This run uses the ASAP7 PDK with modified .lib files. The gates' delay, capacitance and power values were changed, so the results differ from those of the original ASAP7. The other PDK files (.lef, .gds, wire RC) are unchanged.

===== config.mk =====
export PLATFORM = asap7
export DESIGN_NAME = udma_rx_chan_core
export DESIGN_NICKNAME = d
export VERILOG_FILES = /design/src/rtl/udma_rx_chan_core.sv
export SDC_FILE = /design/constraint.sdc
export NUM_CORES = 1
export LEC_CHECK = 0
export BUFFER_PORTS_ARGS = -buffer_cell BUFx4_ASAP7_75t_R
export CAP_MARGIN = 20
export CORE_MARGIN = 0.5
export CORE_UTILIZATION = 55
export CORNER = TC
export CTS_BUF_LIST = BUFx8_ASAP7_75t_R
export CTS_CLUSTER_DIAMETER = 30
export CTS_CLUSTER_SIZE = 25
export DETAILED_ROUTE_END_ITERATION = 12
export PLACE_DENSITY_LB_ADDON = 0.1
export SLEW_MARGIN = 20
export SYNTH_ARGS = -nofsm -noshare
export SYNTH_HDL_FRONTEND = slang
export SYNTH_SLANG_ARGS = --single-unit
export TC_NLDM_LIB_FILES = /design/modified/asap7sc7p5t_AO_RVT_TT_nldm_211120.lib /design/modified/asap7sc7p5t_INVBUF_RVT_TT_nldm_220122.lib /design/modified/asap7sc7p5t_OA_RVT_TT_nldm_211120.lib /design/modified/asap7sc7p5t_SIMPLE_RVT_TT_nldm_211120.lib /design/modified/asap7sc7p5t_SEQ_RVT_TT_nldm_220123.lib

===== constraint.sdc =====
# times in ps, capacitances in fF
create_clock -name clk_i -period 945 [get_ports clk_i]
set_input_delay 189 -clock clk_i [delete_from_list [all_inputs] [get_ports clk_i]]
set_output_delay 189 -clock clk_i [all_outputs]
set_load 3 [all_outputs]

===== src/rtl/udma_rx_chan_core.sv =====
// udma_rx_chan_core: single uDMA receive channel.
// Takes a valid/ready stream from a peripheral, buffers it in a small FIFO and
// writes it to L2 through a req/gnt port, tracking address and remaining bytes.
// A transfer issued while busy is parked in a one-deep pending slot; continuous
// mode reloads the original start/size when a transfer completes.
module udma_rx_chan_core #(
    parameter int L2_AWIDTH  = 19,
    parameter int TRANS_SIZE = 20,
    parameter int FIFO_DEPTH = 4
) (
    input  logic                  clk_i,
    input  logic                  rstn_i,
    input  logic [L2_AWIDTH-1:0]  cfg_startaddr_i,
    input  logic [TRANS_SIZE-1:0] cfg_size_i,
    input  logic [1:0]            cfg_datasize_i,
    input  logic                  cfg_continuous_i,
    input  logic                  cfg_en_i,
    input  logic                  cfg_clr_i,
    output logic [L2_AWIDTH-1:0]  cfg_curr_addr_o,
    output logic [TRANS_SIZE-1:0] cfg_bytes_left_o,
    output logic                  cfg_en_o,
    output logic                  cfg_pending_o,
    input  logic [31:0]           data_i,
    input  logic                  valid_i,
    output logic                  ready_o,
    output logic                  l2_req_o,
    input  logic                  l2_gnt_i,
    output logic [L2_AWIDTH-1:0]  l2_addr_o,
    output logic [31:0]           l2_wdata_o,
    output logic [3:0]            l2_be_o,
    output logic                  ch_event_o
);
    localparam int PW = $clog2(FIFO_DEPTH);

    typedef enum logic {IDLE = 1'b0, RUN = 1'b1} state_t;

    function automatic logic [2:0] beat_of(input logic [1:0] ds);
        case (ds)
            2'b00:   return 3'd1;
            2'b01:   return 3'd2;
            default: return 3'd4;
        endcase
    endfunction

    function automatic logic [L2_AWIDTH-1:0] align_addr(input logic [L2_AWIDTH-1:0] a,
                                                        input logic [1:0] ds);
        logic [L2_AWIDTH-1:0] r;
        r = a;
        if (ds == 2'b01) r[0] = 1'b0;
        else if (ds[1])  r[1:0] = 2'b00;
        return r;
    endfunction

    function automatic logic [TRANS_SIZE-1:0] align_size(input logic [TRANS_SIZE-1:0] s,
                                                         input logic [1:0] ds);
        logic [TRANS_SIZE-1:0] r;
        r = s;
        if (ds == 2'b01) r[0] = 1'b0;
        else if (ds[1])  r[1:0] = 2'b00;
        return r;
    endfunction

    state_t                state_q, state_n;
    logic [L2_AWIDTH-1:0]  addr_q, orig_addr_q, pend_addr_q;
    logic [TRANS_SIZE-1:0] bytes_q, rx_q, orig_size_q, pend_size_q;
    logic [1:0]            ds_q, pend_ds_q;
    logic                  cont_q, pend_cont_q, pend_q, event_q;
    logic [PW:0]           wr_ptr_q, rd_ptr_q;
    logic [31:0]           mem [FIFO_DEPTH];

    logic                  running, fifo_full, fifo_empty, push, pop, done;
    logic                  ld_new, ld_pend, ld_orig, pend_set, pend_clr;
    logic [L2_AWIDTH-1:0]  beat_a, new_addr;
    logic [TRANS_SIZE-1:0] beat_t, new_size;
    logic [31:0]           head, wdata;
    logic [3:0]            be;

    assign running    = (state_q == RUN);
    assign beat_a     = L2_AWIDTH'(beat_of(ds_q));
    assign beat_t     = TRANS_SIZE'(beat_of(ds_q));
    assign new_addr   = align_addr(cfg_startaddr_i, cfg_datasize_i);
    assign new_size   = align_size(cfg_size_i, cfg_datasize_i);
    assign fifo_empty = (wr_ptr_q == rd_ptr_q);
    assign fifo_full  = (wr_ptr_q[PW] != rd_ptr_q[PW]) &&
                        (wr_ptr_q[PW-1:0] == rd_ptr_q[PW-1:0]);
    assign head       = mem[rd_ptr_q[PW-1:0]];

    // clr kills both handshakes in its own cycle, so a coincident grant is lost
    assign ready_o  = running && !fifo_full && (rx_q != '0) && !cfg_clr_i;
    assign l2_req_o = running && !fifo_empty && !cfg_clr_i;
    assign push     = valid_i && ready_o;
    assign pop      = l2_req_o && l2_gnt_i;
    // a zero-length transfer completes on its first RUN cycle
    assign done     = running && !cfg_clr_i &&
                      ((bytes_q == '0) || (pop && (bytes_q == beat_t)));

    assign cfg_curr_addr_o  = addr_q;
    assign cfg_bytes_left_o = bytes_q;
    assign cfg_en_o         = running;
    assign cfg_pending_o    = pend_q;
    assign ch_event_o       = event_q;
    assign l2_addr_o        = {addr_q[L2_AWIDTH-1:2], 2'b00};
    assign l2_wdata_o       = l2_req_o ? wdata : 32'h0;
    assign l2_be_o          = l2_req_o ? be : 4'h0;

    // replicate the beat across the word and place byte enables by address lane
    always_comb begin
        wdata = head;
        be    = 4'b1111;
        case (ds_q)
            2'b00: begin wdata = {4{head[7:0]}};  be = 4'b0001 << addr_q[1:0]; end
            2'b01: begin wdata = {2{head[15:0]}}; be = 4'b0011 << addr_q[1:0]; end
            default: ;
        endcase
    end

    // state register
    always_ff @(posedge clk_i or negedge rstn_i) begin
        if (!rstn_i) state_q <= IDLE;
        else         state_q <= state_n;
    end

    // next state and load selection; an en during completion with a slot
    // already parked refills the slot after it is consumed
    always_comb begin
        state_n  = state_q;
        ld_new   = 1'b0;
        ld_pend  = 1'b0;
        ld_orig  = 1'b0;
        pend_set = 1'b0;
        pend_clr = 1'b0;
        if (cfg_clr_i) begin
            state_n = IDLE;
        end else begin
            case (state_q)
                IDLE: if (cfg_en_i) begin ld_new = 1'b1; state_n = RUN; end
                RUN: begin
                    if (done) begin
                        if (pend_q) begin
                            ld_pend  = 1'b1;
                            pend_clr = 1'b1;
                            pend_set = cfg_en_i;
                        end else if (cfg_en_i) ld_new  = 1'b1;
                        else if (cont_q)       ld_orig = 1'b1;
                        else                   state_n = IDLE;
                    end else if (cfg_en_i) begin
                        pend_set = 1'b1;
                    end
                end
                default: state_n = IDLE;
            endcase
        end
    end

    // counters, pending slot, event and FIFO pointers
    always_ff @(posedge clk_i or negedge rstn_i) begin
        if (!rstn_i) begin
            addr_q      <= '0;
            bytes_q     <= '0;
            rx_q        <= '0;
            ds_q        <= '0;
            cont_q      <= 1'b0;
            orig_addr_q <= '0;
            orig_size_q <= '0;
            pend_q      <= 1'b0;
            pend_addr_q <= '0;
            pend_size_q <= '0;
            pend_ds_q   <= '0;
            pend_cont_q <= 1'b0;
            event_q     <= 1'b0;
            wr_ptr_q    <= '0;
            rd_ptr_q    <= '0;
        end else if (cfg_clr_i) begin
            addr_q   <= '0;
            bytes_q  <= '0;
            rx_q     <= '0;
            pend_q   <= 1'b0;
            event_q  <= 1'b0;
            wr_ptr_q <= '0;
            rd_ptr_q <= '0;
        end else begin
            event_q <= done;
            if (ld_new) begin
                addr_q      <= new_addr;
                bytes_q     <= new_size;
                rx_q        <= new_size;
                ds_q        <= cfg_datasize_i;
                cont_q      <= cfg_continuous_i;
                orig_addr_q <= new_addr;
                orig_size_q <= new_size;
            end else if (ld_pend) begin
                addr_q      <= pend_addr_q;
                bytes_q     <= pend_size_q;
                rx_q        <= pend_size_q;
                ds_q        <= pend_ds_q;
                cont_q      <= pend_cont_q;
                orig_addr_q <= pend_addr_q;
                orig_size_q <= pend_size_q;
            end else if (ld_orig) begin
                addr_q  <= orig_addr_q;
                bytes_q <= orig_size_q;
                rx_q    <= orig_size_q;
            end else begin
                if (pop) begin
                    addr_q  <= addr_q + beat_a;
                    bytes_q <= bytes_q - beat_t;
                end
                if (push) rx_q <= rx_q - beat_t;
            end
            if (pend_set) begin
                pend_q      <= 1'b1;
                pend_addr_q <= new_addr;
                pend_size_q <= new_size;
                pend_ds_q   <= cfg_datasize_i;
                pend_cont_q <= cfg_continuous_i;
            end else if (pend_clr) begin
                pend_q <= 1'b0;
            end
            if (push) wr_ptr_q <= wr_ptr_q + {{PW{1'b0}}, 1'b1};
            if (pop)  rd_ptr_q <= rd_ptr_q + {{PW{1'b0}}, 1'b1};
        end
    end

    // FIFO storage; contents are don't-care while the pointers say empty
    always_ff @(posedge clk_i) begin
        if (push) mem[wr_ptr_q[PW-1:0]] <= data_i;
    end
endmodule

===== asap7_excerpts/config.mk =====
# From asap7/config.mk (excerpt)
# The design's config.mk overrides what is set with ?=.
export DONT_USE_CELLS          = *x1p*_ASAP7* *xp*_ASAP7*
export DONT_USE_CELLS          += SDF* ICG*
export IO_PLACER_H             ?= M4
export IO_PLACER_V             ?= M5
export PLACE_DENSITY ?= 0.60
export MIN_ROUTING_LAYER       ?= M2
export MIN_CLK_ROUTING_LAYER   ?= M4
export MAX_ROUTING_LAYER       ?= M7

===== asap7_excerpts/tech.lef =====
# From asap7/lef/asap7_tech_1x_201209.lef (excerpt)
LAYER M1
  TYPE ROUTING ;
  DIRECTION VERTICAL ;
  PITCH 0.036 ;
  WIDTH 0.018 ;
END M1
LAYER M2
  TYPE ROUTING ;
  DIRECTION HORIZONTAL ;
  WIDTH 0.018 ;
  PITCH 0.045 0.036 ;
END M2
LAYER M3
  TYPE ROUTING ;
  DIRECTION VERTICAL ;
  PITCH 0.036 ;
  WIDTH 0.018 ;
END M3
LAYER M4
  TYPE ROUTING ;
  DIRECTION HORIZONTAL ;
  PITCH 0.048 ;
  WIDTH 0.024 ;
END M4
LAYER M5
  TYPE ROUTING ;
  DIRECTION VERTICAL ;
  PITCH 0.048 ;
  WIDTH 0.024 ;
END M5
LAYER M6
  TYPE ROUTING ;
  DIRECTION HORIZONTAL ;
  PITCH 0.064 ;
  WIDTH 0.032 ;
END M6
LAYER M7
  TYPE ROUTING ;
  DIRECTION VERTICAL ;
  PITCH 0.064 ;
  WIDTH 0.032 ;
  TYPE ROUTING ;
  DIRECTION VERTICAL ;
END M7
# From asap7/lef/asap7sc7p5t_28_R_1x_220121a.lef (excerpt)
SITE asap7sc7p5t
  CLASS CORE ;
  SIZE 0.054 BY 0.270 ;
END asap7sc7p5t

===== asap7_excerpts/setRC.tcl =====
# From asap7/setRC.tcl (excerpt)
# kohm/um and fF/um, for estimates until the routed wires are extracted.
set_layer_rc -layer M2 -resistance 4.62311E-02 -capacitance 1.84542E-01
set_layer_rc -layer M3 -resistance 3.63251E-02 -capacitance 1.53955E-01
set_layer_rc -layer M4 -resistance 2.03083E-02 -capacitance 1.89434E-01
set_layer_rc -layer M5 -resistance 1.93005E-02 -capacitance 1.71593E-01
set_layer_rc -layer M6 -resistance 1.18619E-02 -capacitance 1.76146E-01
set_layer_rc -layer M7 -resistance 1.25311E-02 -capacitance 1.47030E-01
set_wire_rc -signal -resistance 3.23151E-02 -capacitance 1.73323E-01
set_wire_rc -clock -resistance 5.13971E-02 -capacitance 1.44549E-01

===== asap7_excerpts/modified/cells.lib =====
/* Modified .lib (not the original ASAP7 values) */
/* Excerpt of the modified library that the flow read. It holds, for a selection of cell families,
   the type with the most instances after synthesis of the first run. Some cells of the worst setup
   path after layout of the first run are included. Delay tables are given for some arcs of that
   path, cut to the rows and columns near its slews and loads. Of an arc's conditions, only those
   that set its delay on the path are kept. Further tables are examples, with their first few index
   points only. All files have the units and conditions of the first. Everything else is left out.
   */
/* /design/modified/asap7sc7p5t_AO_RVT_TT_nldm_211120.lib (modified) */
library (asap7sc7p5t_AO_RVT_TT_nldm_211120) {
  delay_model : table_lookup;
  capacitive_load_unit (1,ff);
  leakage_power_unit : "1pW";
  time_unit : "1ps";
  voltage_unit : "1V";
  input_threshold_pct_fall : 50;
  input_threshold_pct_rise : 50;
  nom_voltage : 0.7;
  output_threshold_pct_fall : 50;
  output_threshold_pct_rise : 50;
  slew_lower_threshold_pct_fall : 10;
  slew_lower_threshold_pct_rise : 10;
  slew_upper_threshold_pct_fall : 90;
  slew_upper_threshold_pct_rise : 90;
  lu_table_template (delay_template_7x7_x1) {
    variable_1 : input_net_transition;
    variable_2 : total_output_net_capacitance;
  }
  power_lut_template (power_template_7x7_x1) {
    variable_1 : input_transition_time;
    variable_2 : total_output_net_capacitance;
  }
  cell (AO21x1_ASAP7_75t_R) {
    area : 0.08748;
    leakage_power () {
      value : 94.6397;
    }
    pin (Y) {
      direction : output;
      function : "(A1 * A2) + (B)";
      timing () {
        related_pin : "A2";
        timing_sense : positive_unate;
        timing_type : combinational;
        cell_fall (delay_template_7x7_x1) {
          index_1 ("10, 20, 40");
          index_2 ("0.72, 1.44, 2.88, 5.76, 11.52");
          values ( \
            "16.8663, 19.373, 23.6276, 31.6394, 47.2241", \
            "19.371, 21.8708, 26.2014, 34.227, 49.8392", \
            "23.4692, 26.0763, 30.5575, 38.6066, 54.1504" \
          );
        }
      }
      internal_power () {
        related_pin : "B";
        when : "(!A1 * !A2)";
        rise_power (power_template_7x7_x1) {
          index_1 ("5, 10");
          index_2 ("0.72, 1.44, 2.88");
          values ( \
            "0.128361, 0.13351, 0.137725", \
            "0.123078, 0.127936, 0.132306" \
          );
        }
      }
    }
    pin (A1) {
      direction : input;
      capacitance : 0.66167;
      rise_capacitance : 0.66167;
      fall_capacitance : 0.6515;
    }
    pin (A2) {
      direction : input;
      capacitance : 0.678324;
      rise_capacitance : 0.678324;
      fall_capacitance : 0.677836;
    }
    pin (B) {
      direction : input;
      capacitance : 0.679177;
      rise_capacitance : 0.671767;
      fall_capacitance : 0.679177;
    }
  }
}
/* /design/modified/asap7sc7p5t_INVBUF_RVT_TT_nldm_220122.lib (modified) */
library (asap7sc7p5t_INVBUF_RVT_TT_nldm_211120) {
  lu_table_template (delay_template_7x7_x1) {
    variable_1 : input_net_transition;
    variable_2 : total_output_net_capacitance;
  }
  cell (BUFx2_ASAP7_75t_R) {
    area : 0.0729;
    leakage_power () {
      value : 81.8556;
    }
    pin (Y) {
      direction : output;
      function : "A";
    }
    pin (A) {
      direction : input;
      capacitance : 0.678534;
      rise_capacitance : 0.678534;
      fall_capacitance : 0.678472;
    }
  }
  cell (BUFx4_ASAP7_75t_R) {
    area : 0.10206;
    pin (Y) {
      direction : output;
      function : "A";
      timing () {
        related_pin : "A";
        timing_sense : positive_unate;
        timing_type : combinational;
        cell_fall (delay_template_7x7_x1) {
          index_1 ("5, 10, 20, 40");
          index_2 ("2.88, 5.76, 11.52");
          values ( \
            "30.4318, 34.6616, 41.5502", \
            "32.3572, 36.5624, 43.4521", \
            "36.5081, 40.7278, 47.6208", \
            "45.1375, 49.352, 56.2329" \
          );
        }
      }
    }
    pin (A) {
      direction : input;
      capacitance : 0.684214;
      rise_capacitance : 0.684214;
      fall_capacitance : 0.684014;
    }
  }
  cell (INVx1_ASAP7_75t_R) {
    area : 0.04374;
    leakage_power () {
      value : 28.1373;
    }
    pin (Y) {
      direction : output;
      function : "!A";
      timing () {
        related_pin : "A";
        timing_sense : negative_unate;
        timing_type : combinational;
        cell_rise (delay_template_7x7_x1) {
          index_1 ("5, 10, 20");
          index_2 ("0.72, 1.44");
          values ( \
            "4.97315, 7.0857", \
            "6.26354, 8.36345", \
            "8.3471, 10.9934" \
          );
        }
      }
    }
    pin (A) {
      direction : input;
      capacitance : 0.768711;
      rise_capacitance : 0.768711;
      fall_capacitance : 0.768362;
    }
  }
}
/* /design/modified/asap7sc7p5t_OA_RVT_TT_nldm_211120.lib (modified) */
library (asap7sc7p5t_OA_RVT_TT_nldm_211120) {
  lu_table_template (delay_template_7x7_x1) {
    variable_1 : input_net_transition;
    variable_2 : total_output_net_capacitance;
  }
  cell (OA211x2_ASAP7_75t_R) {
    area : 0.11664;
    leakage_power () {
      value : 80.8075;
    }
    pin (Y) {
      direction : output;
      function : "(A1 * B * C) + (A2 * B * C)";
    }
    pin (A1) {
      direction : input;
      capacitance : 0.512497;
      rise_capacitance : 0.507279;
      fall_capacitance : 0.512497;
    }
    pin (A2) {
      direction : input;
      capacitance : 0.542753;
      rise_capacitance : 0.542484;
      fall_capacitance : 0.542753;
    }
    pin (B) {
      direction : input;
      capacitance : 0.413503;
      rise_capacitance : 0.413503;
      fall_capacitance : 0.406926;
    }
    pin (C) {
      direction : input;
      capacitance : 0.424677;
      rise_capacitance : 0.424677;
      fall_capacitance : 0.415649;
    }
  }
  cell (OAI21x1_ASAP7_75t_R) {
    area : 0.11664;
    pin (Y) {
      direction : output;
      function : "(!A1 * !A2) + (!B)";
      timing () {
        related_pin : "B";
        timing_sense : negative_unate;
        timing_type : combinational;
        when : "(!A1 * A2)";
        cell_fall (delay_template_7x7_x1) {
          index_1 ("5, 10, 20, 40");
          index_2 ("0.72, 1.44");
          values ( \
            "5.84148, 7.38038", \
            "6.96894, 8.43657", \
            "8.81678, 10.6545", \
            "11.3447, 13.8049" \
          );
        }
      }
    }
    pin (A1) {
      direction : input;
      capacitance : 1.16802;
      rise_capacitance : 1.16802;
      fall_capacitance : 1.1519;
    }
    pin (A2) {
      direction : input;
      capacitance : 1.00012;
      rise_capacitance : 1.00012;
      fall_capacitance : 1.00004;
    }
    pin (B) {
      direction : input;
      capacitance : 1.31322;
      rise_capacitance : 1.31098;
      fall_capacitance : 1.31322;
    }
  }
}
/* /design/modified/asap7sc7p5t_SIMPLE_RVT_TT_nldm_211120.lib (modified) */
library (asap7sc7p5t_SIMPLE_RVT_TT_nldm_211120) {
  lu_table_template (delay_template_7x7_x1) {
    variable_1 : input_net_transition;
    variable_2 : total_output_net_capacitance;
  }
  power_lut_template (power_template_7x7_x1) {
    variable_1 : input_transition_time;
    variable_2 : total_output_net_capacitance;
  }
  cell (AND3x1_ASAP7_75t_R) {
    area : 0.08748;
    leakage_power () {
      value : 50.38;
    }
    pin (Y) {
      direction : output;
      function : "(A * B * C)";
      timing () {
        related_pin : "A";
        timing_sense : positive_unate;
        timing_type : combinational;
        cell_rise (delay_template_7x7_x1) {
          index_1 ("5, 10");
          index_2 ("0.72, 1.44, 2.88");
          values ( \
            "22.1222, 25.9425, 32.4757", \
            "23.431, 27.299, 33.7572" \
          );
        }
      }
    }
    pin (A) {
      direction : input;
      capacitance : 0.760784;
      rise_capacitance : 0.759942;
      fall_capacitance : 0.760784;
    }
    pin (B) {
      direction : input;
      capacitance : 0.713389;
      rise_capacitance : 0.713389;
      fall_capacitance : 0.69802;
    }
    pin (C) {
      direction : input;
      capacitance : 0.712454;
      rise_capacitance : 0.712454;
      fall_capacitance : 0.695667;
    }
  }
  cell (FAx1_ASAP7_75t_R) {
    area : 0.20412;
    leakage_power () {
      value : 108.216;
    }
    pin (CON) {
      direction : output;
      function : "(!A * !B) + (!A * !CI) + (!B * !CI)";
      timing () {
        related_pin : "A";
        timing_sense : negative_unate;
        timing_type : combinational;
        cell_rise (delay_template_7x7_x1) {
          index_1 ("5, 10, 20");
          index_2 ("0.72, 1.44, 2.88");
          values ( \
            "21.1779, 27.3904, 39.7474", \
            "22.942, 29.2137, 41.5556", \
            "26.0985, 32.3624, 44.7534" \
          );
        }
      }
    }
    pin (SN) {
      direction : output;
      function : "(A * B * !CI) + (A * !B * CI) + (!A * B * CI) + (!A * !B * !CI)";
    }
    pin (A) {
      direction : input;
      capacitance : 2.101;
      rise_capacitance : 2.09678;
      fall_capacitance : 2.101;
    }
    pin (B) {
      direction : input;
      capacitance : 2.29622;
      rise_capacitance : 2.29524;
      fall_capacitance : 2.29622;
    }
    pin (CI) {
      direction : input;
      capacitance : 1.71863;
      rise_capacitance : 1.71614;
      fall_capacitance : 1.71863;
    }
  }
  cell (NAND2x1_ASAP7_75t_R) {
    area : 0.08748;
    leakage_power () {
      value : 72.9884;
    }
    pin (Y) {
      direction : output;
      function : "(!A) + (!B)";
      timing () {
        related_pin : "A";
        timing_sense : negative_unate;
        timing_type : combinational;
        cell_rise (delay_template_7x7_x1) {
          index_1 ("5, 10");
          index_2 ("0.72, 1.44, 2.88");
          values ( \
            "9.13185, 11.7403, 16.8281", \
            "10.6414, 13.3355, 18.4063" \
          );
        }
      }
    }
    pin (A) {
      direction : input;
      capacitance : 1.26743;
      rise_capacitance : 1.26743;
      fall_capacitance : 1.22108;
    }
    pin (B) {
      direction : input;
      capacitance : 1.26762;
      rise_capacitance : 1.26572;
      fall_capacitance : 1.26762;
    }
  }
  cell (NOR2x1_ASAP7_75t_R) {
    area : 0.08748;
    leakage_power () {
      value : 46.7758;
    }
    pin (Y) {
      direction : output;
      function : "(!A * !B)";
      timing () {
        related_pin : "A";
        timing_sense : negative_unate;
        timing_type : combinational;
        cell_rise (delay_template_7x7_x1) {
          index_1 ("5, 10, 20");
          index_2 ("0.72, 1.44");
          values ( \
            "9.30614, 12.1194", \
            "10.8138, 13.6492", \
            "13.2076, 16.3627" \
          );
        }
      }
      internal_power () {
        related_pin : "B";
        rise_power (power_template_7x7_x1) {
          index_1 ("5, 10");
          index_2 ("0.72, 1.44, 2.88");
          values ( \
            "0.19843, 0.202319, 0.205114", \
            "0.192139, 0.198123, 0.199783" \
          );
        }
      }
    }
    pin (A) {
      direction : input;
      capacitance : 1.1816;
      rise_capacitance : 1.13722;
      fall_capacitance : 1.1816;
    }
    pin (B) {
      direction : input;
      capacitance : 1.20027;
      rise_capacitance : 1.20027;
      fall_capacitance : 1.19736;
    }
  }
  cell (OR2x2_ASAP7_75t_R) {
    area : 0.08748;
    pin (Y) {
      direction : output;
      function : "(A) + (B)";
      timing () {
        related_pin : "A";
        timing_sense : positive_unate;
        timing_type : combinational;
        cell_rise (delay_template_7x7_x1) {
          index_1 ("40, 80, 160");
          index_2 ("1.44, 2.88");
          values ( \
            "27.1548, 30.2652", \
            "34.6296, 37.8472", \
            "44.8836, 48.3699" \
          );
        }
      }
    }
    pin (A) {
      direction : input;
      capacitance : 0.739807;
      rise_capacitance : 0.723369;
      fall_capacitance : 0.739807;
    }
    pin (B) {
      direction : input;
      capacitance : 0.760315;
      rise_capacitance : 0.760315;
      fall_capacitance : 0.758556;
    }
  }
  cell (OR3x1_ASAP7_75t_R) {
    area : 0.08748;
    leakage_power () {
      value : 41.4903;
    }
    pin (Y) {
      direction : output;
      function : "(A) + (B) + (C)";
    }
    pin (A) {
      direction : input;
      capacitance : 0.863603;
      rise_capacitance : 0.863603;
      fall_capacitance : 0.860542;
    }
    pin (B) {
      direction : input;
      capacitance : 0.807471;
      rise_capacitance : 0.790945;
      fall_capacitance : 0.807471;
    }
    pin (C) {
      direction : input;
      capacitance : 0.807888;
      rise_capacitance : 0.789821;
      fall_capacitance : 0.807888;
    }
  }
  cell (TIEHIx1_ASAP7_75t_R) {
    area : 0.04374;
    leakage_power () {
      value : 0.68393;
    }
    pin (H) {
      direction : output;
      function : "1";
    }
  }
  cell (XNOR2x2_ASAP7_75t_R) {
    area : 0.16038;
    leakage_power () {
      value : 193.96;
    }
    pin (Y) {
      direction : output;
      function : "(A * B) + (!A * !B)";
      timing () {
        related_pin : "A";
        timing_sense : positive_unate;
        timing_type : combinational;
        when : "B";
        cell_rise (delay_template_7x7_x1) {
          index_1 ("5, 10");
          index_2 ("1.44, 2.88");
          values ( \
            "24.3551, 28.4654", \
            "25.6392, 29.7489" \
          );
        }
      }
    }
    pin (A) {
      direction : input;
      capacitance : 1.04074;
      rise_capacitance : 1.03618;
      fall_capacitance : 1.04074;
    }
    pin (B) {
      direction : input;
      capacitance : 1.00617;
      rise_capacitance : 1.00617;
      fall_capacitance : 0.894274;
    }
  }
}
/* /design/modified/asap7sc7p5t_SEQ_RVT_TT_nldm_220123.lib (modified) */
library (asap7sc7p5t_SEQ_RVT_TT_nldm_220123) {
  lu_table_template (delay_template_7x7) {
    variable_1 : input_net_transition;
    variable_2 : total_output_net_capacitance;
  }
  power_lut_template (passive_power_template_7x1) {
    variable_1 : input_transition_time;
  }
  cell (DFFASRHQNx1_ASAP7_75t_R) {
    area : 0.37908;
    leakage_power () {
      value : 126.964;
    }
    pin (QN) {
      direction : output;
      function : "IQN";
      timing () {
        related_pin : "CLK";
        timing_sense : non_unate;
        timing_type : rising_edge;
        cell_rise (delay_template_7x7) {
          index_1 ("10, 20, 40, 80");
          index_2 ("2.88, 5.76");
          values ( \
            "60.0574, 72.7546", \
            "63.0845, 75.7773", \
            "68.1012, 80.7976", \
            "75.2134, 87.9098" \
          );
        }
      }
    }
    pin (CLK) {
      direction : input;
      capacitance : 0.518447;
      rise_capacitance : 0.518447;
      fall_capacitance : 0.516428;
      internal_power () {
        when : "(!D * !RESETN * !SETN * !QN)";
        rise_power (passive_power_template_7x1) {
          index_1 ("5, 10, 20");
          values ( \
            "0.291045, 0.287878, 0.282559" \
          );
        }
      }
    }
    pin (D) {
      direction : input;
      capacitance : 0.62908;
      rise_capacitance : 0.62908;
      fall_capacitance : 0.625806;
    }
    pin (RESETN) {
      direction : input;
      capacitance : 0.828565;
      rise_capacitance : 0.828565;
      fall_capacitance : 0.825803;
    }
    pin (SETN) {
      direction : input;
      capacitance : 1.20898;
      rise_capacitance : 1.20651;
      fall_capacitance : 1.20898;
    }
    ff (IQN,IQNN) {
      clear : "!SETN";
      clocked_on : "CLK";
      next_state : "!D";
      preset : "!RESETN";
    }
  }
}

# results with the modified .lib
* Word-level counts from Yosys, hierarchy flattened *
Memory sizes are Yosys's and may differ from the RTL's.
Cells that the tools add are included.

operators by class
  $add $sub $neg = 5
  eq/ne operators = 6
  shift-type cells = 2
  mux-type cells = 68
  bitwise logic cells = 2
  reductions and logical operators = 26

operators by type and width
  cell                   count
  $mux W20               12
  $mux W19               7
  $pmux W32 S2           1
  $sub A20 B3 Y20        2
  $mux W1                34
  $mux W32               1
  $eq A20 B3 Y1          1
  $logic_not A20 Y1      1
  $reduce_bool A20 Y1    1
  $add A19 B3 Y19        1
  $mux W3                4
  $logic_and A1 B1 Y1    11
  $reduce_bool A5 Y1     2
  $mux W2                4
  $pmux W4 S2            1
  $add A3 B1 Y3 const B  2
  $pmux W3 S2            1
  $reduce_bool A2 Y1     3
  $eq A2 B1 Y1 const B   2
  $mux W4                1
  $pmux W1 S2            2
  $reduce_and A2 Y1      2
  $shl A1 B2 Y4 const A  1
  $shl A2 B2 Y4 const A  1
  other kinds (8)        11

storage, ports and cells
  register bits after elaboration = 152
  bits in writable memories = 128
  bits of input ports = 80
  output and inout port bits = 99
  word-level logic and storage cells = 126
  memories = 1

memory list
  name  words  width  rd ports  clocked after Yosys merged registers in  write ports  RTL line  text
  mem   4      32     1         0                                        1            69        logic [31:0] mem [FIFO_DEPTH];

* Depth between registers and ports, before layout *
Gate-level depths: netlist of the first run.

  word-level depth = 15
  depth in mapped cells = 14
  mapped depth without buffers = 12

* Least setup slack after synthesis of the first run *
No wires, ideal clock.

  path kind = input to output
  start point = input cfg_clr_i
  end point = output l2_wdata_o[2]
  data arrival time = 342.4 ps
  data required time = 756.0 ps
  setup slack = 413.6 ps
  stages on the path = 5
  path buffers = 2
  cells stage by stage = BUFx6f > NOR2x2 > AND2x2 > BUFx2 > AND2x2

between the ends
  word-level cells in the longest chain between the ends = 3

RTL lines
  what                 RTL line  text
  from (decl)          18        input logic cfg_clr_i,
  $logic_not A1 Y1     90        assign l2_req_o = running && !fifo_empty && !cfg_clr_i;
  $logic_and A1 B1 Y1  90
  via l2_req_o         26        output logic l2_req_o,
  $mux W32             103       assign l2_wdata_o = l2_req_o ? wdata : 32'h0;
  to (decl)            29        output logic [31:0] l2_wdata_o,

The timed path passes the listed nets, and every way through them passes these cells.

* Worst setup path in the final report of the first run *
  start point = register rd_ptr_q[1]
  end point = output l2_wdata_o[30]

between the ends
  word-level cells in the longest chain between the ends = 5
  elaborated cells on any way between the ends = 7
  classes of those cells = eq/ne: 1; mux: 2; reduce/logical: 3; memory: 1

RTL lines
  what                                                                    RTL line  text
  from (decl)                                                             68        logic [PW:0] wr_ptr_q, rd_ptr_q;
  from (signal assigned)                                                  220       if (pop) rd_ptr_q <= rd_ptr_q + {{PW{1'b0}}, 1'b1};
  parallel branches: the longest is 4 deep, another holds $mem_v2 Z4 W32  --
  $mux W32 (*)                                                            103

Every way passes the cells marked *.

* Cells and area after synthesis of the first run, for the excerpt's cell types *
cells by type
  cell type         count  area of all instances (um2)
  AO21x1            320    27.994
  INVx1             177    7.742
  NOR2x1            159    13.909
  DFFASRHQNx1       152    57.620
  OA211x2           99     11.547
  NAND2x1           85     7.436
  BUFx2             83     6.051
  AND3x1            71     6.211
  OR3x1             53     4.636
  XNOR2x2           43     6.896
  OAI21x1           36     4.199
  OR2x2             19     1.662
  FAx1              4      0.816
  TIEHIx1           1      0.044
  other types (36)  451    73.629
  total             1,753  230.393

* Slew, load and delay along the final worst setup path of the first run *
Extracted parasitics: loads include the wires, and delays are computed at the effective capacitance, not at the whole load.

launch
  path kind = register to output
  clock arrival at the launching flip-flop = 101.9 ps

arc by arc
  cell type    timing arc  transitions   input wire delay (ps)  input slew (ps)  fanout  load (fF)  cell delay (ps)
  DFFASRHQNx1  CLK to QN   rise to rise  0.0                    34.3             2       2.95       66.8
  BUFx6f       A to Y      rise to rise  0.3                    36.3             92      92.38      83.8
  BUFx3        A to Y      rise to rise  26.5                   198.9            28      28.41      93.2
  OR2x2        A to Y      rise to rise  2.3                    110.5            1       1.40       38.4
  OAI21x1      B to Y      rise to fall  0.1                    12.6             1       0.75       7.5
  AO21x1       A2 to Y     fall to fall  0.1                    16.1             4       4.22       28.3
  AO21x1       A2 to Y     fall to fall  1.3                    30.3             1       0.78       21.7
  OA211x2      A2 to Y     fall to fall  0.1                    10.6             1       0.94       22.5
  BUFx4        A to Y      fall to fall  0.1                    11.5             1       3.35       33.5

at the end point
  data arrival time = 528.8 ps
  data required time = 756.0 ps
  setup slack = 227.2 ps

# results with the modified .lib
==> results.json, run 1 <==
{
  "post_cts_repair_timing_setup_buffer_count": 0,
  "row_count": 75,
  "die_w_microns": 21.5,
  "ctsResizeCount": 0,
  "timing.setup.tns_ps": 0,
  "postRouteWirelength_microns": 5360,
  "cts_tree": "done",
  "post-route-util": 0.612,
  "core_area_sq_um": 413,
  "cp_max_fo": 92,
  "period_needed_ps": 718,
  "ctsLongestPathBuffers": 3,
  "critical-path-top-cell-by-count": "AO21x1_ASAP7_75t_R",
  "run_status": "finished, final reports clean",
  "worst_path_max_delay_cell": "BUFx3_ASAP7_75t_R",
  "synth-main-ff-cell": "DFFASRHQNx1_ASAP7_75t_R",
  "max_freq_ghz": 1.39,
  "dp_wirelength_microns": 3540,
  "ioPinCount": 179,
  "drc": 0,
  "power_density_nw_per_um2": 4270,
  "detail_route.vias_per_cell": 8.01,
  "clock-sinks": 280,
  "ctsHtreeMaxLevel": 1,
  "max_cap_violations": 0,
  "netlist_instances": 1753,
  "place.gp.congestion": 0.569,
  "min_path_type": "reg2reg",
  "cts.reportedPaths.clkPinSlew_ps": 36,
  "cp_slowest_stage_delay_ps": 93,
  "asyncSetResetFlopFracSynth": 0.543,
  "element_type_at_the_critical_path_end": "output port",
  "syn_area_sq_um": 230,
  "timing.clock.skew_ps": 9.92,
  "floorplan.die.height_microns": 21.5,
  "via_count": 17076,
  "route.antenna.remaining_nets": 0,
  "synth-compound-area-share": 0.272,
  "timing.critical_path.buf_inv": 3,
  "critical_path_class": "reg2out",
  "track_usage": 0.138,
  "synth.top_cell.area_share": 0.250,
  "grt_remaining_overflow": 0,
  "finish.net_count": 2060,
  "antenna_diodes": 0,
  "timing.final.crit_share": 0.760,
  "average_footprint_of_a_synthesized_cell_sq_um": 0.131,
  "clock_latency_ps": 103,
  "drive_above_1_share": 0.279,
  "cp.arrival_ps": 529,
  "timing.critical_path.required_ps": 756,
  "tritoncts.num_buffers": 15,
  "post_cts_hold_fix_bufs": 0,
  "ys_top_cells_by_area": "DFFASRHQNx1_ASAP7_75t_R (25%), DFFHQNx1_ASAP7_75t_R (16%), AO21x1_ASAP7_75t_R (12%)",
  "synth_fa_ha_area_frac": 0.00411,
  "top_family_by_delay_on_critical_path": "buffers and inverters",
  "timing.slew.headroom": 0.217,
  "drt_initial_violations": 453,
  "synth-xor-area-share": 0.0334,
  "post_synth_and_or_nand_nor_area_fraction": 0.193,
  "cp-start-kind": "flop",
  "slew_viol_final": 0,
  "placement.io_buffers": 176,
  "cellLeakagePower_uw": 0.119,
  "routed_wire_length_per_instance_microns": 2.51,
  "seq_area_frac_synth": 0.412,
  "synth_warnings": 1,
  "yosys.cell_types.count": 50,
  "fp.dieArea_sq_um": 461,
  "power.ir.vdd_worst_v": 0.00151,
  "worstMarginPinSlew_ps": 251,
  "synth_seq_cells": 280,
  "rsz_0062_raised_after_global_routing": "no",
  "areaGrowthSynthToFinish_pct": 9.77,
  "finalHoldViolCount": 0,
  "first_global_vias": 15113,
  "setup_viol": 0,
  "cts.root.buffer_cell": "BUFx8_ASAP7_75t_R",
  "synth_largest_area_cell": "DFFASRHQNx1_ASAP7_75t_R",
  "final_std_cells_w_o_fill": 2133,
  "post-place-cells": 2109,
  "initial_utilization": 0.557,
  "global_route_wire_length_before_repair_microns": 8180,
  "path_cells": "BUFx6f > BUFx3 > OR2x2 > OAI21x1 > AO21x1 > AO21x1 > OA211x2 > BUFx4",
  "postPlaceCellArea_sq_um": 249,
  "grt_start_max_net_pins": 93,
  "synth_comb_area_leader": "compound AO/OA/AOI/OAI gates",
  "finish.instance_area_sq_um": 253,
  "dr.pass1.iters": 4
}
==> path summary, 6_finish.rpt <==
path | start | end | slack (ps) | cells after the start
min in group asynchronous | rstn_i | pend_addr_q[8] | 98 | 1
max reg2reg | ds_q[1] | cfg_curr_addr_o[18] | 337 | 13
max | rd_ptr_q[1] | l2_wdata_o[30] | 227 | 8
max in group asynchronous | rstn_i | cfg_bytes_left_o[14] | 693 | 2
min reg2reg | orig_addr_q[0] | orig_addr_q[0] | 48 | 1
min | orig_addr_q[0] | orig_addr_q[0] | 48 | 1
==> flip-flops by register name, indices dropped and copies added (netlist names) <==
signal            count
cfg_curr_addr_o      19
pend_ds_q             2
cfg_pending_o         1
orig_addr_q          19
ch_event_o            1
rx_q                 20
wr_ptr_q              3
cfg_en_o              1
mem                 128
pend_cont_q           1
rd_ptr_q              3
orig_size_q          20
cont_q                1
ds_q                  2
pend_addr_q          19
cfg_bytes_left_o     20
pend_size_q          20
==> stage by stage <==
step	power, uW	setup WS, ps	hold slack (ps)
6_report	1080	227	47.7
5_1_grt	1110	210	48.2
4_1_cts	1080	231	47.5
3_5_place_dp	916	261	49.8
3_3_place_gp	911	268	49.3
2_1_floorplan	852	414	48.0
==> routing by layer <==
layer	up-vias	wire (microns)	GRT usage	share of wire
M1	6233	-	-	-
M2	9466	1910	0.328	0.36
M3	1236	2730	0.294	0.51
M4	141	580	0.0305	0.11
M5	0	130	0.0204	0.024
M6	0	0	0	0
M7	-	0	0	0
==> layout make-up <==
| type | count | area, sq um |
|---|---|---|
| inverter | 178 | 7.80 |
| clock buffer | 15 | 2.62 |
| multi-input combinational | 1156 | 116 |
| timing repair buffer | 191 | 19.9 |
| clock inverter | 9 | 0.787 |
| tie | 154 | 6.74 |
| tap | 150 | 4.37 |
| sequential | 280 | 94.9 |
| fill | 2257 | 160 |
==> cell usage after synthesis (2+ instances only) <==
cell / instances
BUFx6f_ASAP7_75t_R: 15
AND2x4_ASAP7_75t_R: 4
XOR2x2_ASAP7_75t_R: 5
OA211x2_ASAP7_75t_R: 99
OAI21x1_ASAP7_75t_R: 36
AND4x1_ASAP7_75t_R: 12
OA22x2_ASAP7_75t_R: 2
BUFx2_ASAP7_75t_R: 83
FAx1_ASAP7_75t_R: 4
OR2x2_ASAP7_75t_R: 19
OA31x2_ASAP7_75t_R: 2
AO32x1_ASAP7_75t_R: 21
XNOR2x2_ASAP7_75t_R: 43
DFFHQNx1_ASAP7_75t_R: 128
NOR2x2_ASAP7_75t_R: 2
OAI22x1_ASAP7_75t_R: 11
AND3x1_ASAP7_75t_R: 71
AO222x2_ASAP7_75t_R: 3
NAND2x1_ASAP7_75t_R: 85
AO221x1_ASAP7_75t_R: 18
NOR2x1_ASAP7_75t_R: 159
OA21x2_ASAP7_75t_R: 83
OR3x1_ASAP7_75t_R: 53
INVx1_ASAP7_75t_R: 177
AO21x1_ASAP7_75t_R: 320
NAND3x1_ASAP7_75t_R: 2
BUFx4f_ASAP7_75t_R: 5
BUFx3_ASAP7_75t_R: 34
AND2x2_ASAP7_75t_R: 70
AND5x2_ASAP7_75t_R: 2
OR4x1_ASAP7_75t_R: 3
AOI21x1_ASAP7_75t_R: 10
DFFASRHQNx1_ASAP7_75t_R: 152
AND5x1_ASAP7_75t_R: 3
AOI22x1_ASAP7_75t_R: 2
==> cells by family (layout without fill, tap and decap cells) <==
kind of cell	count (synthesis)	count (layout)
buffers and inverters	315	393
and+or+nand+nor	491	491
adders and majority gates	5	5
xor gates and xnor gates	48	48
AOI/OAI and AO/OA	612	612
DFF	280	280
other	2	154
==> power by group <==
| part | internal, uW | switching (uW) |
|---|---|---|
| Sequential | 430 | 66.0 |
| Combinational | 222 | 189 |
| Clock | 48.8 | 124 |
==> cell usage in the layout (no fill, tap or decap), types with 11 or more instances in the layout <==
cell / n
AO32x1_ASAP7_75t_R: 21
NOR2x1_ASAP7_75t_R: 159
OA21x2_ASAP7_75t_R: 83
DFFHQNx1_ASAP7_75t_R: 128
BUFx8_ASAP7_75t_R: 15
OR2x2_ASAP7_75t_R: 19
BUFx4_ASAP7_75t_R: 175
NAND2x1_ASAP7_75t_R: 85
INVx1_ASAP7_75t_R: 184
AO221x1_ASAP7_75t_R: 18
OR3x1_ASAP7_75t_R: 53
AO21x1_ASAP7_75t_R: 320
XNOR2x2_ASAP7_75t_R: 43
OAI21x1_ASAP7_75t_R: 36
DFFASRHQNx1_ASAP7_75t_R: 152
TIEHIx1_ASAP7_75t_R: 152
AND2x2_ASAP7_75t_R: 70
OA211x2_ASAP7_75t_R: 99
AND3x1_ASAP7_75t_R: 71
AND4x1_ASAP7_75t_R: 12
OAI22x1_ASAP7_75t_R: 11
Power figures use the tool's default switching activity.
==> inputs of run 2 (changes only) <==
==> constraint.sdc (replaced) <==
# times in ps, capacitances in fF
create_clock -name clk_i -period 690 [get_ports clk_i]
set_input_delay 138 -clock clk_i [delete_from_list [all_inputs] [get_ports clk_i]]
set_output_delay 138 -clock clk_i [all_outputs]
set_load 3 [all_outputs]
# results with the modified .lib
==> run 2 against run 1 <==
Total power up 37%; final cell count rose by 0.28%; cell area barely moved; setup slack got worse by 140 ps; critical endpoint is now l2_wdata_o[28]; hold slack worse by 0.72 ps; combinational power is 37% higher; critical path depth shrank 2.
==> results.json, run 2 (synthesized netlist as in run 1, its figures left out) <==
{
  "finish.instance_area_sq_um": 253,
  "dr.pass1.iters": 4,
  "timing.final.crit_share": 0.871,
  "drc": 0,
  "internal_power_uw": 959,
  "die_w_microns": 21.5,
  "slew_viol_final": 0,
  "element_type_at_the_critical_path_end": "output port",
  "grt_start_max_net_pins": 65,
  "multi_input_area_sq_um": 116,
  "share_comb_of_total_power": 0.380,
  "ff2ff_setup_slack_ps": 162,
  "clock_latency_ps": 104,
  "final_cell_mix": "AO21x1_ASAP7_75t_R (320), INVx1_ASAP7_75t_R (185), BUFx4_ASAP7_75t_R (175), NOR2x1_ASAP7_75t_R (159)",
  "postPlaceCellArea_sq_um": 250,
  "antenna_diodes": 0,
  "min_path_type": "reg2reg",
  "timing.setup.tns_ps": 0,
  "run_status": "finished, final reports clean",
  "wirelength_m2_microns": 1880,
  "wl_m3_microns": 2710,
  "wl_m4_microns": 636,
  "filler_cell_count": 2272,
  "placement.io_buffers": 176,
  "timing.clock.skew_ps": 11.5,
  "postRouteWirelength_microns": 5350,
  "finalHoldViolCount": 0,
  "net-switching-power_uw": 520,
  "power.ir.vdd_worst_v": 0.00170,
  "cp-start-kind": "flop",
  "cts.root.buffer_cell": "BUFx8_ASAP7_75t_R",
  "detail_route.vias_per_cell": 7.97,
  "period_needed_ps": 601,
  "drt_initial_violations": 379,
  "drive_above_1_share": 0.281,
  "floorplan.die.height_microns": 21.5,
  "power_uw": 1480,
  "global_route_wire_length_before_repair_microns": 8200,
  "clock-sinks": 280,
  "power.share.sequential": 0.460,
  "ctsResizeCount": 0,
  "grt_remaining_overflow": 0,
  "finish.net_count": 2065,
  "core_area_sq_um": 413,
  "ctsLongestPathBuffers": 3,
  "post_cts_repair_timing_setup_buffer_count": 0,
  "tritoncts.num_buffers": 15,
  "timing.critical_path.required_ps": 552,
  "pwr-share-clk": 0.160,
  "critical_path_class": "reg2out",
  "row_count": 75,
  "setup_viol": 0,
  "via_count": 17055,
  "netSwitchingFraction": 0.352,
  "cp.arrival_ps": 463,
  "max_reg_flops": 128,
  "initial_utilization": 0.557,
  "worstMarginPinSlew_ps": 241,
  "routed_wire_length_per_instance_microns": 2.50,
  "max_freq_ghz": 1.66,
  "areaGrowthSynthToFinish_pct": 9.88,
  "cts_tree": "done",
  "timing.final.ws_setup_ps": 88.9,
  "cts.reportedPaths.clkPinSlew_ps": 36,
  "post_cts_hold_fix_bufs": 0,
  "fp.dieArea_sq_um": 461,
  "dp_wirelength_microns": 3590,
  "max_cap_violations": 0,
  "layout_commonest_cell": "AO21x1_ASAP7_75t_R",
  "ioPinCount": 179,
  "place.gp.congestion": 0.605,
  "first_global_vias": 15194,
  "route.antenna.remaining_nets": 0,
  "cellLeakagePower_uw": 0.120,
  "timing.slew.headroom": 0.248,
  "track_usage": 0.138,
  "power_density_nw_per_um2": 5840,
  "cp_max_fo": 32,
  "ff_latch_area_sq_um": 94.9,
  "ctsHtreeMaxLevel": 1,
  "rsz_0062_raised_after_global_routing": "no",
  "pre_cts_setup_slack_ps": 123
}
[run 2: per-layer routing]
layer / vias to the layer above / part of all wire / global-route usage
M5: 0 / 0.021 / 0.0205
M4: 145 / 0.12 / 0.0302
M2: 9342 / 0.35 / 0.330
M7: - / 0 / 0
M3: 1324 / 0.51 / 0.293
M1: 6244 / - / -
M6: 0 / 0 / 0
[run 2: worst max-delay path, cell delays in order, from the launching register on]
cell,delay (ps)
DFFASRHQNx1_ASAP7_75t_R,99
INVx1_ASAP7_75t_R,83
OA211x2_ASAP7_75t_R,56
AO21x1_ASAP7_75t_R,31
AO21x1_ASAP7_75t_R,23
OA211x2_ASAP7_75t_R,24
BUFx4_ASAP7_75t_R,35
[run 2: per-stage QoR]
step           cells  hold WS [ps]  utilization
2_1_floorplan   1905          48.0            -
3_3_place_gp    2114          49.7        0.604
3_5_place_dp    2114          49.5        0.604
4_1_cts         2139          47.4        0.612
5_1_grt         2139          47.6        0.612
6_report        2139          47.0        0.612
[run 2: power by group through the flow]
stage | clock (uW) | combinational, uW | sequential, uW
floorplan | 0 | 482 | 685
global placement | 0 | 554 | 696
detailed placement | 0 | 558 | 697
CTS | 239 | 560 | 680
global route | 252 | 584 | 685
finish | 237 | 563 | 680
[run 2: worst paths after layout]
kind	start	endpoint	cells past startpoint
worst max register to register	ds_q[0]	rx_q[12]	12
worst min register to register	orig_addr_q[1]	orig_addr_q[1]	1
max in group asynchronous	rstn_i	pend_size_q[13]	2
worst max-delay path	rd_ptr_q[0]	l2_wdata_o[28]	6
worst min-delay path	orig_addr_q[1]	orig_addr_q[1]	1
min in group asynchronous	rstn_i	orig_addr_q[7]	1
[run 2: area by class of cell]
type                       count  area share
multi-input combinational   1156       0.457
sequential                   280       0.375
timing repair buffer         196      0.0793
inverter                     178      0.0308
tie                          154      0.0266
tap                          150      0.0173
clock buffer                  15      0.0104
clock inverter                10     0.00328
